$ cat config.mk
export PLATFORM = asap7
export DESIGN_NAME = multicycle_adder
export DESIGN_NICKNAME = d
export VERILOG_FILES = /design/src/rtl/multicycle_adder.sv
export SDC_FILE = /design/constraint.sdc
export NUM_CORES = 1
export LEC_CHECK = 0
export ABC_AREA = 0
export CORE_MARGIN = 1
export CORE_UTILIZATION = 45
export CORNER = TC
export CTS_CLUSTER_DIAMETER = 50
export CTS_CLUSTER_SIZE = 28
export DETAILED_ROUTE_END_ITERATION = 8
export DONT_BUFFER_PORTS = 1
export HOLD_SLACK_MARGIN = 8.0
export PLACE_DENSITY = 0.68
export SLEW_MARGIN = 10
export SYNTH_ARGS = -nofsm -noshare
export SYNTH_HDL_FRONTEND = slang
export SYNTH_SLANG_ARGS = --single-unit
$ cat constraint.sdc
# times in ps, capacitances in fF
create_clock -name clk -period 1060 [get_ports clk]
set_clock_uncertainty 15 [all_clocks]
set_input_delay 212 -clock clk [delete_from_list [all_inputs] [get_ports clk]]
set_output_delay 212 -clock clk [all_outputs]
set_load 5 [all_outputs]
$ cat src/rtl/multicycle_adder.sv
// -----------------------------------------------------------------------------
// multicycle_adder
//
// Sequential add/subtract unit. Two WIDTH-bit operands are combined DIGIT
// bits per clock, with the inter-slice carry held in a register so the
// combinational carry chain is only DIGIT bits long. An operation takes
// N = WIDTH/DIGIT RUN cycles.
//
// Handshake (both sides): a transfer happens on a rising clk edge where
// valid && ready are both high. The producer holds in_valid and the operands
// stable until in_ready is seen; the result (C, carry_out, overflow) stays
// stable while out_valid is high and the consumer has not yet raised
// out_ready.
//
// Optional build macro:
//   MULTICYCLE_ADDER_SATURATE_EN - on signed overflow, C is clamped to the
//   signed max (A non-negative) or the signed min (A negative). Flags are
//   not affected. When undefined, C wraps modulo 2^WIDTH.
//
// Parameters:
//   WIDTH  operand/result width (multiple of DIGIT)
//   DIGIT  bits processed per clock, 1 <= DIGIT <= WIDTH
//
// Ports:
//   clk        clock, rising-edge active
//   rst        asynchronous, active-high reset (aborts any operation)
//   in_valid   operands and mode present
//   in_ready   unit can accept operands (low while rst is high)
//   A, B       operands
//   sub        0 = A+B, 1 = A-B
//   out_valid  result valid
//   out_ready  consumer accepts the result
//   C          result
//   carry_out  carry out of the MSB; for subtract 1 means no borrow
//   overflow   two's-complement signed overflow
// -----------------------------------------------------------------------------
module multicycle_adder #(
  parameter int WIDTH = 32,
  parameter int DIGIT = 8
) (
  input  logic             clk,
  input  logic             rst,
  input  logic             in_valid,
  output logic             in_ready,
  input  logic [WIDTH-1:0] A,
  input  logic [WIDTH-1:0] B,
  input  logic             sub,
  output logic             out_valid,
  input  logic             out_ready,
  output logic [WIDTH-1:0] C,
  output logic             carry_out,
  output logic             overflow
);

  // ---------------------------------------------------------------------------
  // Parameter checks and derived constants
  // ---------------------------------------------------------------------------
  generate
    if (DIGIT < 1 || DIGIT > WIDTH) begin : g_bad_digit
      $error("multicycle_adder: DIGIT must satisfy 1 <= DIGIT <= WIDTH");
    end else if ((WIDTH % DIGIT) != 0) begin : g_bad_width
      $error("multicycle_adder: WIDTH must be a multiple of DIGIT");
    end
  endgenerate

  localparam int N     = WIDTH / DIGIT;
  localparam int CNT_W = (N > 1) ? $clog2(N) : 1;
  localparam logic [CNT_W-1:0] LAST_SLICE = CNT_W'(N - 1);

  // ---------------------------------------------------------------------------
  // State
  // ---------------------------------------------------------------------------
  typedef enum logic [1:0] {
    IDLE = 2'd0,
    RUN  = 2'd1,
    DONE = 2'd2
  } state_t;

  state_t state;
  state_t state_next;

  logic [WIDTH-1:0] a_reg;      // A, shifted right one slice per RUN cycle
  logic [WIDTH-1:0] b_reg;      // Beff (B or ~B), shifted like a_reg
  logic [WIDTH-1:0] c_reg;      // result, slices enter at the top
  logic             carry_reg;  // carry between slices
  logic [CNT_W-1:0] cnt;        // index of the slice being computed
  logic             co_reg;
  logic             ov_reg;

  // ---------------------------------------------------------------------------
  // Control signals
  // ---------------------------------------------------------------------------
  logic accept;
  logic last_slice;

  // ---------------------------------------------------------------------------
  // Slice datapath
  //
  // The operand registers shift right by DIGIT each cycle, so the slice being
  // worked on is always the low DIGIT bits; no wide multiplexer is needed.
  // The finished slice is pushed in at the top of c_reg and everything below
  // moves down, so after N cycles slice 0 has arrived at the bottom.
  // ---------------------------------------------------------------------------
  logic [DIGIT-1:0] a_slice;
  logic [DIGIT-1:0] b_slice;
  logic [DIGIT:0]   slice_sum;
  logic             slice_ovf;
  logic [WIDTH-1:0] c_shifted;
  logic [WIDTH-1:0] c_final;

  assign a_slice   = a_reg[DIGIT-1:0];
  assign b_slice   = b_reg[DIGIT-1:0];
  assign slice_sum = {1'b0, a_slice} + {1'b0, b_slice} + {{DIGIT{1'b0}}, carry_reg};

  // On the last slice the top bits of a_slice/b_slice are A[MSB]/Beff[MSB]
  // and slice_sum[DIGIT-1] is C[MSB]; overflow is decided from them.
  assign slice_ovf = (a_slice[DIGIT-1] == b_slice[DIGIT-1]) &&
                     (slice_sum[DIGIT-1] != a_slice[DIGIT-1]);

  generate
    if (DIGIT == WIDTH) begin : g_single_slice
      assign c_shifted = slice_sum[DIGIT-1:0];
    end else begin : g_multi_slice
      assign c_shifted = {slice_sum[DIGIT-1:0], c_reg[WIDTH-1:DIGIT]};
    end
  endgenerate

`ifdef MULTICYCLE_ADDER_SATURATE_EN
  // Clamp towards the sign of A: {0,1...1} for A >= 0, {1,0...0} for A < 0.
  assign c_final = slice_ovf ? {a_slice[DIGIT-1], {(WIDTH-1){~a_slice[DIGIT-1]}}}
                             : c_shifted;
`else
  assign c_final = c_shifted;
`endif

  // ---------------------------------------------------------------------------
  // FSM: state register
  // ---------------------------------------------------------------------------
  always_ff @(posedge clk or posedge rst) begin
    if (rst) begin
      state <= IDLE;
    end else begin
      state <= state_next;
    end
  end

  // ---------------------------------------------------------------------------
  // FSM: next state and handshake outputs
  //
  // DONE returns to IDLE on the transfer edge, so in_ready can only rise one
  // cycle later; a new operand can never be taken on the transfer edge.
  // ---------------------------------------------------------------------------
  always_comb begin
    state_next = state;
    in_ready   = 1'b0;
    out_valid  = 1'b0;
    accept     = 1'b0;
    last_slice = 1'b0;
    case (state)
      IDLE: begin
        in_ready = !rst;
        accept   = in_valid && !rst;
        if (accept) begin
          state_next = RUN;
        end
      end
      RUN: begin
        last_slice = (cnt == LAST_SLICE);
        if (last_slice) begin
          state_next = DONE;
        end
      end
      DONE: begin
        out_valid = 1'b1;
        if (out_ready) begin
          state_next = IDLE;
        end
      end
      default: begin
        state_next = IDLE;
      end
    endcase
  end

  // ---------------------------------------------------------------------------
  // Datapath registers
  // ---------------------------------------------------------------------------
  always_ff @(posedge clk or posedge rst) begin
    if (rst) begin
      a_reg     <= '0;
      b_reg     <= '0;
      c_reg     <= '0;
      carry_reg <= 1'b0;
      cnt       <= '0;
      co_reg    <= 1'b0;
      ov_reg    <= 1'b0;
    end else if (accept) begin
      // Subtraction is A + ~B + 1: the +1 enters as the initial carry.
      a_reg     <= A;
      b_reg     <= sub ? ~B : B;
      carry_reg <= sub;
      cnt       <= '0;
    end else if (state == RUN) begin
      a_reg     <= a_reg >> DIGIT;
      b_reg     <= b_reg >> DIGIT;
      carry_reg <= slice_sum[DIGIT];
      cnt       <= cnt + CNT_W'(1);
      if (last_slice) begin
        c_reg  <= c_final;
        co_reg <= slice_sum[DIGIT];
        ov_reg <= slice_ovf;
      end else begin
        c_reg  <= c_shifted;
      end
    end
  end

  assign C         = c_reg;
  assign carry_out = co_reg;
  assign overflow  = ov_reg;

endmodule

# ---- Yosys cells after proc, flatten, opt, wreduce, memory -nomap -nowiden
# Index checks and enable logic that the tools add are counted.
dict set report classes {
  n_addsub 3
  n_eq_ne 8
  muxes 17
  bitwise_logic 2
  reduce_logical 8
}
# op count
set op_table {}
lappend op_table {{32-bit two-way mux} 5}
lappend op_table {{32-bit inverter} 1}
lappend op_table {{2-bit two-way mux} 5}
lappend op_table {{8-bit by 8-bit adder with 9-bit output} 1}
lappend op_table {{9-bit by 1-bit adder with 9-bit output} 1}
lappend op_table {{1-bit two-way mux} 6}
lappend op_table {{2-bit inequality test, second input constant} 3}
lappend op_table {{2-bit case mux with 3 select lines} 1}
lappend op_table {{3-bit AND reduction} 2}
lappend op_table {{2-bit == test, second input constant} 2}
lappend op_table {{2-bit by 1-bit adder with 2-bit output, second input constant} 1}
lappend op_table {{2-bit by 1-bit == test with 1-bit output, second input constant} 1}
lappend op_table {{1-bit logical AND} 2}
lappend op_table {{2-bit logical NOT} 1}
lappend op_table {{2-bit AND reduction} 1}
lappend op_table {{2-bit nonzero test} 1}
lappend op_table {{1-bit == test} 1}
lappend op_table {{1-bit logical NOT} 1}
lappend op_table {{1-bit inequality test} 1}
lappend op_table {{1-bit inverter} 1}
dict set report totals {
  regBits 103
  out_inout_bits 36
  word_cells 46
}

# ---- Logic depth before layout (Yosys ltp)
# Gate-level depths: netlist of run 1.
dict set report logic_depth {
  ltp_word 5
  depth_mapped 9
  mapped_depth_nobuf 9
}

# ---- Worst setup path after synthesis of run 1
# No wires, ideal clock.
dict set report synth_path {
  kind {input to output}
  startpoint {in rst}
  endpoint {out in_ready}
  arrival_ps 438.9
  setup_slack_ps 394.1
  stages 2
  n_path_buf 0
  path_cell_list {INVx2 > AND3x2}
}
dict set report synth_between {
  elab_chain_cells 2
}
# element line_no
set synth_lines {}
lappend synth_lines {{start: declaration} 42} ;# input logic rst,
lappend synth_lines {{1-bit logical NOT (no source line)} --}
lappend synth_lines {{1-bit two-way mux} 159} ;# case (state)
lappend synth_lines {{end: declaration} 44} ;# output logic in_ready,
# Every way passes these cells.

# ---- Final worst setup path of run 1
dict set report layout_path {
  startpoint {reg state[1]}
  endpoint {out out_valid}
}
dict set report layout_between {
  elab_chain_cells 2
}
# element line_no
set layout_lines {}
lappend layout_lines {{start: declaration} 79} ;# state_t state;
lappend layout_lines {{start signal: assignment} 143} ;# state <= state_next;
lappend layout_lines {{2-bit == test} 159}
lappend layout_lines {{1-bit two-way mux} 159}
lappend layout_lines {{end: declaration} 48} ;# output logic out_valid,
# Every way passes these cells.

==> metrics.yaml, run 1 <==
setup_path:
  worstPathMaxFanout: 28
  critPathLaunchType: "register"
  worstPathCellList: "INVx1, AND2x2"
  cp-startpoint: "state[1]"
  cp.required_ps: 833
  max_stage_delay_ps: 140
  cp_slowest_cell: "DFFASRHQNx1"
  end_kind: "output port"
  cp.arrival_ps: 404
  r2r-start: "state[0]"
  crit_type: "reg -> out"
  reg2reg_setup_slack_ps: 460
  endpoint: "out_valid"
  r2r-end: "carry_reg"
  rr_worst_depth: 5
synthesis:
  synth-compound-area-share: 0.245
  yosys.area_share.adder: 0.0119
  syn_inst: 496
  synth.ff_latch_count: 103
  syn_area_sq_um: 78.6
  ys_warn_count: 1
  synth_xor_area_frac: 0.0907
  synth_ff_type: "DFFASRHQNx1"
  synthSimpleGateAreaFrac: 0.0779
  synth_comb_area_leader: "compound AO/OA/AOI/OAI gates"
  synthDistinctLibCells: 37
  seq_area_frac_synth: 0.497
  synth.avg_cell_area_sq_um: 0.158
  ys_async_sr_fraction: 1.00
placement:
  dp_slack_ps: 463
  numPortBuffers: 0
  gp_congestion: 0.567
  dpl_cell_area_sq_um: 83.1
  placed_cells: 661
  dp_hpwl_um: 1080
routing:
  m3WireLength_um: 702
  route.detailed.drc: 0
  ant_nets: 0
  wl_per_cell_um: 2.19
  drt_iter0_markers: 202
  routed_wl_um: 1480
  wl_m4_um: 172
  vias: 4784
  vias_per_cell: 7.07
  m2_length_um: 518
  dr.pass1.iters: 5
min_path:
  min_from: "b_reg[12]"
  hp-class: "reg -> reg"
clock_network:
  cts_max_level: 3
  numCtsBuffers: 9
  post-cts-setup-buffers: 0
  clk_pin_slew_ps: 29
  clock_sinks: 103
  clock_latency_ps: 68
  ctsResizeCount: 0
  hold_buffers: 0
  cts_tree: "built"
  cts_root_buf: "BUFx4"
  cts_buffer_depth: 2
cells_and_area:
  final-instance-count-excl-fill: 677
  final_cell_mix: "DFFASRHQNx1 (103), TIEHIx1 (103), INVx1 (68), OA21x2 (42)"
  synthToLayoutAreaGrowth_pct: 8.22
  multi_input_area_sq_um: 33.4
  drive_gt1_frac: 0.238
  final_net_count: 647
  fillers: 868
  diodes: 0
  regArea_sq_um: 39.0
  postLayoutCellArea_sq_um: 85.0
floorplanning:
  core_region_area_sq_um: 171
  die_area_sq_um: 231
  start_util: 0.460
  num_rows: 48
  ios: 105
  die_h_um: 15.2
  die_w_um: 15.2
global_route:
  grt_pass1_wl_um: 2300
  overflow: 0
  grt_max_degree: 57
  first_global_vias: 4415
  gr-usage-all-layers: 0.0790
sta:
  max_freq_mhz: 1580
  fin_ws_ps: 429
  hold_violations: 0
  min_period_ps: 631
  fin_crit_sh: 0.596
  finalSetupViolCount: 0
  slew_headroom: 0.389
  tns_ps: 0
  rsz0062_at_grt: "no"
  slew_viol_final: 0
  worst_pin_slew_ps: 196
pwr:
  power_density_nw_per_um2: 6850
  vdd_ir_drop_max_mv: 1.88
  leakage_nw: 50.8
run:
  maxCapViolations: 0
run_status:
  outcome: "finished, final reports clean"
==> logic make-up (layout without fill, tap and decap cells) <==
logic type | Yosys count | count (layout)
other cells | 1 | 103
flops | 103 | 103
fa+ha+maj | 6 | 6
xor+xnor | 44 | 44
buf+inv | 105 | 88
compound gates | 170 | 170
simple gates | 67 | 67
==> worst min path at each step <==
stage                     depth (start not counted)        end
after global routing                              1  b_reg[12]
after global placement                            1  b_reg[18]
after CTS                                         1  b_reg[12]
final                                             1  b_reg[12]
after floorplan                                   1  b_reg[10]
after detailed placement                          1  b_reg[20]
==> layout make-up <==
cell class,count,area share
Clock inverter,3,0.00309
Multi-Input combinational cell,287,0.393
Tie cell,103,0.0530
Sequential cell,103,0.459
Inverter,69,0.0358
Clock buffer,13,0.0197
Tap cell,96,0.0329
Timing Repair Buffer,3,0.00309
==> through the flow <==
step                utilization  hold slack (ps)  total power, W
floorplan                     -             39.3        0.000506
detailed placement        0.487             41.4        0.000518
global route              0.498             40.5        0.000604
CTS                       0.498             39.9        0.000584
global placement          0.487             40.8        0.000514
finish                    0.498             39.4        0.000583
==> report_power, final <==
group / internal, W / leakage [nW] / switching [W] / total (W)
combinational: 0.000128 / 30.7 / 0.000165 / 0.000293
clock: 0.0000310 / 2.47 / 0.0000384 / 0.0000694
sequential: 0.000183 / 17.6 / 0.0000375 / 0.000220
total: 0.000342 / 50.8 / 0.000241 / 0.000583
==> synth_stat cells (2+ instances only) <==
cell type      n  area share
DFFASRHQNx1  103        0.50
INVx1         68       0.038
OA21x2        42       0.055
AO21x1        37       0.041
XNOR2x2       37       0.076
OR3x1         34       0.038
BUFx2         31       0.029
OAI21x1       31       0.046
OA22x2        23       0.043
AO32x1        18       0.027
NOR2x1        11       0.012
NAND2x1       10       0.011
AO221x1        8       0.015
MAJx2          4      0.0067
OAI22x1        4      0.0074
XOR2x1         4      0.0089
AND2x2         3      0.0033
AOI21x1        3      0.0045
BUFx4f         3      0.0045
AND4x1         2      0.0026
FAx1           2      0.0052
OR2x2          2      0.0022
XOR2x2         2      0.0041
==> worst max-delay path, delay by kind of cell, from the launching register on <==
family,cells,cell delay (ps)
buf+inv,1,122
flops,1,140
simple gates,1,67
==> layer usage <==
layer / part of all wire / global-route usage / vias to the layer above
M7: 0 / 0 / -
M6: 0 / 0 / 0
M5: 0.058 / 0.0322 / 0
M4: 0.12 / 0.0350 / 68
M3: 0.47 / 0.154 / 304
M2: 0.35 / 0.169 / 2683
M1: - / - / 1729
(Power assumes the default switching activity.)
==> inputs of run 2 (changes only) <==
Clock period 1060 ps to 630 ps, I/O delays scaled along.
==> run 2 against run 1 <==
  * Sequential share of layout area shrank 0.14 points
  * Die area is the same
  * Sequential power up 64%
  * Highest routed layer unchanged
  * Worst hold slack improved by 0.084 ps
  * Critical path type is now reg -> reg
  * Largest power group unchanged
  * Power is 67% higher
  * Flip-flop and latch count stayed put
  * Cell area is 0.31% higher
  * Worst setup slack lost 320 ps
==> metrics.yaml, run 2 (synthesized netlist as in run 1, its figures left out) <==
run_status:
  outcome: "finished, final reports clean"
cells_and_area:
  final_cell_mix: "DFFASRHQNx1 (103), TIEHIx1 (103), INVx1 (68), OA21x2 (42)"
  fillers: 828  # -4.6%
  drive_gt1_frac: 0.240  # +0.00262
  fin_util: 0.500  # +0.00154
  synthToLayoutAreaGrowth_pct: 8.55
  diodes: 0  # unchanged
  final-instance-count-excl-fill: 679  # +0.30%
  final_net_count: 649  # +0.31%
placement:
  gp_congestion: 0.562  # -0.86%
  placed_cells: 663  # +0.30%
  dp_slack_ps: 114  # -349 ps
  dp_hpwl_um: 1060  # -1.2%
  numPortBuffers: 0  # unchanged
sta:
  min_period_ps: 523
  fin_hold_ws_ps: 39.5  # +0.0844 ps
  rsz0062_at_grt: "no"
  slew_viol_final: 0  # unchanged
  tns_ps: 0  # unchanged
  hold_violations: 0  # unchanged
  worst_pin_slew_ps: 308  # +112 ps
  slew_headroom: 0.0383  # -0.351
  finalSetupViolCount: 0  # unchanged
  fin_ws_ps: 107  # -322 ps
  max_freq_mhz: 1910
  fin_crit_sh: 0.830
clock_network:
  cts_max_level: 3  # unchanged
  hold_buffers: 0  # unchanged
  clock_latency_ps: 67  # about the same
  cts_tree: "built"
  cts_buffer_depth: 2  # unchanged
  cts_root_buf: "BUFx4"
  post-cts-setup-buffers: 0  # unchanged
  ctsResizeCount: 0  # unchanged
  clock_sinks: 103  # unchanged
  clk_pin_slew_ps: 30  # about the same
  numCtsBuffers: 9  # unchanged
setup_path:
  r2r-start: "state[0]"
  cp.required_ps: 677  # -156 ps
  crit_type: "reg -> reg"
  reg2reg_setup_slack_ps: 107  # -353 ps
  rr_worst_depth: 6  # +1
  worstPathMaxFanout: 49  # +75%
  cp.arrival_ps: 570  # +165 ps
  end_kind: "register"
  critPathLaunchType: "register"
  r2r-end: "carry_reg"
pwr:
  switching_share: 0.419  # +0.00528
  vdd_ir_drop_max_mv: 2.44  # +30%
  clkPwrFrac: 0.111  # -0.008
  switchingPower_w: 0.000408  # +69%
  seqPwrFrac: 0.369  # -0.009
  internal_power_w: 0.000567  # +66%
  power_density_nw_per_um2: 11400  # +67%
  leakage_nw: 50.9  # +0.17%
  p_comb_frac: 0.519  # +0.016
floorplanning:
  die_area_sq_um: 231  # unchanged
  core_region_area_sq_um: 171  # unchanged
  start_util: 0.460  # unchanged
  num_rows: 48  # unchanged
  ios: 105  # unchanged
  die_h_um: 15.2  # unchanged
  die_w_um: 15.2  # unchanged
min_path:
  hold_end: "b_reg[14]"
  hold_depth: 1  # unchanged
  hp-class: "reg -> reg"
  min_from: "b_reg[14]"
routing:
  vias_per_cell: 7.05  # -0.29%
  vias: 4784  # unchanged
  drt_iter0_markers: 160  # -21%
  dr.pass1.iters: 4  # -1
  route.detailed.drc: 0  # unchanged
  wl_per_cell_um: 2.17  # -0.70%
  ant_nets: 0  # unchanged
  routed_wl_um: 1470  # -0.41%
global_route:
  first_global_vias: 4400  # -0.34%
  grt_max_degree: 104  # +82%
  gr-usage-all-layers: 0.0799  # +0.000877
  overflow: 0  # unchanged
  grt_pass1_wl_um: 2330  # +1.7%
run:
  maxCapViolations: 0  # unchanged
run 2: cell count changes in the layout (fill, tap and decap cells not counted), sizes merged:
cell	change
CKINVDC	+1
INV	+1
run 2: metal layers:
| layer | wire (um) | vias up | part of all wire | GRT usage |
|---|---|---|---|---|
| M7 | 0 | - | 0 | 0 |
| M6 | 0 | 0 | 0 | 0 |
| M5 | 68 | 0 | 0.046 | 0.0234 |
| M4 | 186 | 68 | 0.13 | 0.0443 |
| M3 | 714 | 299 | 0.48 | 0.156 |
| M2 | 504 | 2683 | 0.34 | 0.170 |
| M1 | - | 1734 | - | - |
run 2: worst max path at each step:
stage	start	to	slack, ps	cells after the start
finish	state[0]	carry_reg	107	6
global route	state[0]	carry_reg	83	6
CTS	state[0]	carry_reg	108	6
global placement	state[0]	carry_reg	125	6
floorplan	rst	in_ready	136	2
detailed placement	state[0]	carry_reg	114	6
run 2: stage by stage:
step	power, W	cell area (sq um)
3_3_place_gp	0.000867	83.3
5_1_grt	0.00101	85.3
4_1_cts	0.000979	85.3
3_5_place_dp	0.000874	83.3
2_1_floorplan	0.000851	83.0
6_report	0.000975	85.3
run 2: power groups by stage:
stage          Sequential, W  Combinational (W)  Clock [W]
2_1_floorplan       0.000360           0.000491          0
3_3_place_gp        0.000366           0.000501          0
3_5_place_dp        0.000367           0.000508          0
4_1_cts             0.000360           0.000509   0.000110
5_1_grt             0.000365           0.000532   0.000116
6_report            0.000360           0.000506   0.000109
run 2: worst max-delay path: stages (launching register included):
cell,delay [ps]
DFFASRHQNx1,61
BUFx3,42
INVx1,86
AND2x2,112
NOR2x1,115
AO221x1,53
AO21x1,24
run 2: cell type report:
cell class	count	area (sq um)	area share
sequential	103	39.0	0.458
tap	96	2.80	0.0328
clock buffer	11	1.30	0.0152
multi-input combinational	287	33.4	0.392
inverter	69	3.05	0.0357
timing repair buffer	5	0.496	0.00581
tie	103	4.51	0.0528
clock inverter	5	0.671	0.00786
==> inputs of run 3 (changes only) <==
Settings changed: ABC_AREA 0 to 1, PLACE_DENSITY 0.68 to 0.7.
Clock period 630 ps to 465 ps, I/O delays scaled along.
==> run 3 against run 2 <==
  * Global-route usage fell by 0.18 points
  * Synthesized cell count rose by 9.5%
  * Core utilization rose by 0.59 points
  * Worst setup slack improved by 5.2 ps
  * Routed wire length fell by 1.2%
  * Largest cell class unchanged
  * Highest routed layer unchanged
  * Combinational power rose by 18%
==> metrics.yaml, run 3 <==
sta:
  hold_violations: 0  # unchanged
  tns_ps: 0  # unchanged
  worst_pin_slew_ps: 211  # -96.5 ps
  max_freq_mhz: 2830
  fin_crit_sh: 0.759
  min_period_ps: 353
  finalSetupViolCount: 0  # unchanged
  slew_headroom: 0.340  # +0.302
  slew_viol_final: 0  # unchanged
  fin_hold_ws_ps: 12.4  # -27.0 ps
  rsz0062_at_grt: "no"
placement:
  placed_cells: 712  # +7.4%
  dpl_cell_area_sq_um: 84.1  # +0.87%
  gp_congestion: 0.555  # -1.2%
  dp_hpwl_um: 1050  # -0.94%
  numPortBuffers: 0  # unchanged
pwr:
  vdd_ir_drop_max_mv: 3.61  # +48%
  total_power_w: 0.00118  # +21%
  leakage_nw: 47.9  # -5.7%
  power_density_nw_per_um2: 13600  # +19%
global_route:
  grt_pass1_wl_um: 2310  # -0.99%
  gr-usage-all-layers: 0.0781  # -0.00181
  overflow: 0  # unchanged
  grt_max_degree: 104  # unchanged
  first_global_vias: 4626  # +5.1%
routing:
  m2_length_um: 496  # -1.6%
  m3WireLength_um: 659  # -7.7%
  ant_nets: 0  # unchanged
  wl_m4_um: 212  # +14%
  dr.pass1.iters: 4  # unchanged
  routed_wl_um: 1460  # -1.2%
  vias: 5086  # +6.3%
  route.detailed.drc: 0  # unchanged
  wl_per_cell_um: 1.98  # -8.7%
  vias_per_cell: 6.92  # -1.8%
  drt_iter0_markers: 213  # +33%
cells_and_area:
  final_net_count: 706  # +8.8%
  synthToLayoutAreaGrowth_pct: 9.53
  final-instance-count-excl-fill: 735  # +8.2%
  drive_gt1_frac: 0.125  # -0.115
  diodes: 0  # unchanged
  mostFrequentLayoutCell: "INVx1"
  postLayoutCellArea_sq_um: 86.7  # +1.6%
  final_cell_mix: "INVx1 (114), DFFASRHQNx1 (103), TIEHIx1 (103), AND3x1 (51), AO221x1 (48)"
  fillers: 894  # +8.0%
setup_path:
  end_kind: "output port"
  critPathLaunchType: "register"
  endpoint: "in_ready"
  r2r-end: "a_reg[31]"
  reg2reg_setup_slack_ps: 142  # +35 ps
  r2r-start: "state[0]"
  crit_type: "reg -> out"
  rr_worst_depth: 6  # unchanged
  cp.required_ps: 357  # -320 ps
  cp.arrival_ps: 245  # -325 ps
  cp-startpoint: "state[1]"
  worstPathMaxFanout: 33  # -33%
synthesis:
  synth_ff_type: "DFFASRHQNx1"
  synthDistinctLibCells: 25  # -32%
  syn_area_sq_um: 79.1  # +0.69%
  ys_warn_count: 1  # unchanged
  synth_top_area_frac: 0.493  # -0.00339
  ys_top_cells_by_count: "INVx1 (114), DFFASRHQNx1 (103), AND3x1 (51), AO221x1 (48), NOR2x1 (44)"
  syn_inst: 543  # +9.5%
  synth.area.top_cells: "DFFASRHQNx1 (49%), AO221x1 (8.8%), INVx1 (6.3%), AND3x1 (5.6%), XNOR2x2 (5.1%)"
  synth.avg_cell_area_sq_um: 0.146  # -8.0%
  ys_async_sr_fraction: 1.00  # unchanged
  synthMostInstantiatedCell: "INVx1"
  seq_area_frac_synth: 0.493  # -0.00339
  yosys.area.top_type: "DFFASRHQNx1"
  synth.ff_latch_count: 103  # unchanged
clock_network:
  clk_pin_slew_ps: 32  # +2 ps
  post-cts-setup-buffers: 0  # unchanged
  cts_root_buf: "BUFx4"
  cts_max_level: 3  # unchanged
  clock_sinks: 103  # unchanged
  cts_buffer_depth: 2  # unchanged
  numCtsBuffers: 9  # unchanged
  clock_latency_ps: 68  # about the same
  cts_tree: "built"
floorplanning:
  die_area_sq_um: 233  # +0.61%
  die_h_um: 15.3  # +0.30%
  ios: 105  # unchanged
  core_region_area_sq_um: 171  # +0.41%
  start_util: 0.461  # +0.00127
  num_rows: 48  # unchanged
  die_w_um: 15.3  # +0.30%
run:
  maxCapViolations: 0  # unchanged
min_path:
  hp-class: "in -> reg"
run_status:
  outcome: "finished, final reports clean"
run 3: changes by cell type in the layout (fill, tap and decap cells not counted), sizes merged, moves of 4 or more:
cell | previous run | this run
NAND2 | 10 | 20
MAJ | 4 | 0
OAI21 | 31 | 6
XNOR2 | 38 | 25
INV | 73 | 118
OR2 | 4 | 9
AOI21 | 3 | 11
BUF | 16 | 25
NOR2 | 11 | 44
OR3 | 34 | 0
AO221 | 8 | 48
OA21 | 42 | 0
OA22 | 23 | 0
AND3 | 1 | 51
run 3: critical path, cell delays in order (launching register included):
cell         delay [ps]
DFFASRHQNx1          72
AND3x1               40
BUFx3                55
run 3: worst min path at each step:
stage | startpoint | to | slack (ps) | cells after the start
2_1_floorplan | C[26] | C[26] | 41 | 1
3_3_place_gp | C[26] | C[26] | 44 | 1
3_5_place_dp | C[26] | C[26] | 43 | 1
4_1_cts | A[24] | a_reg[24] | 10 | 1
5_1_grt | in_valid | a_reg[30] | 9 | 1
6_report | A[28] | a_reg[28] | 12 | 1
run 3: power breakdown:
part / switching [W] / total, W / internal [W]
clock network: 0.0000905 / 0.000141 / 0.0000503
logic: 0.000370 / 0.000596 / 0.000226
registers: 0.0000517 / 0.000439 / 0.000387
run 3: what timing repair did:
action | CTS | global route
hold buffers | 0 | 8
endpoints found under the hold margin | 0 | 7
resized for setup | 0 | 0
run 3: cells by family (layout without fill, tap and decap cells):
family,count (synthesis),count (layout),share of synthesized area
flops,103,103,0.493
compound gates,122,122,0.185
simple gates,131,131,0.147
other cells,1,103,0.000553
buf+inv,151,145,0.102
fa+ha+maj,2,2,0.00516
xor+xnor,33,33,0.0669
run 3: routing by layer:
metal  GRT usage  up-vias  share of wire
M1             -     1861              -
M2         0.178     2766           0.34
M3         0.142      392           0.45
M4        0.0366       67           0.15
M5        0.0309        0          0.060
M6             0        0              0
M7             0        -              0
run 3: metrics by stage:
step	utilization	setup WS (ps)
floorplan	-	47.1
global placement	0.490	153
detailed placement	0.490	150
CTS	0.502	113
global route	0.505	99.5
finish	0.505	112
run 3: area by class of cell:
type                    instances  area (sq um)  area share
multi-input cells             288          32.0       0.369
repair buffers                 15          1.25      0.0145
clock inverters                 5         0.889      0.0103
flip-flops and latches        103          39.0       0.451
inverters                     115          5.06      0.0584
tie cells                     103          4.51      0.0520
well taps                      96          2.80      0.0323
clock buffers                  10          1.12      0.0130
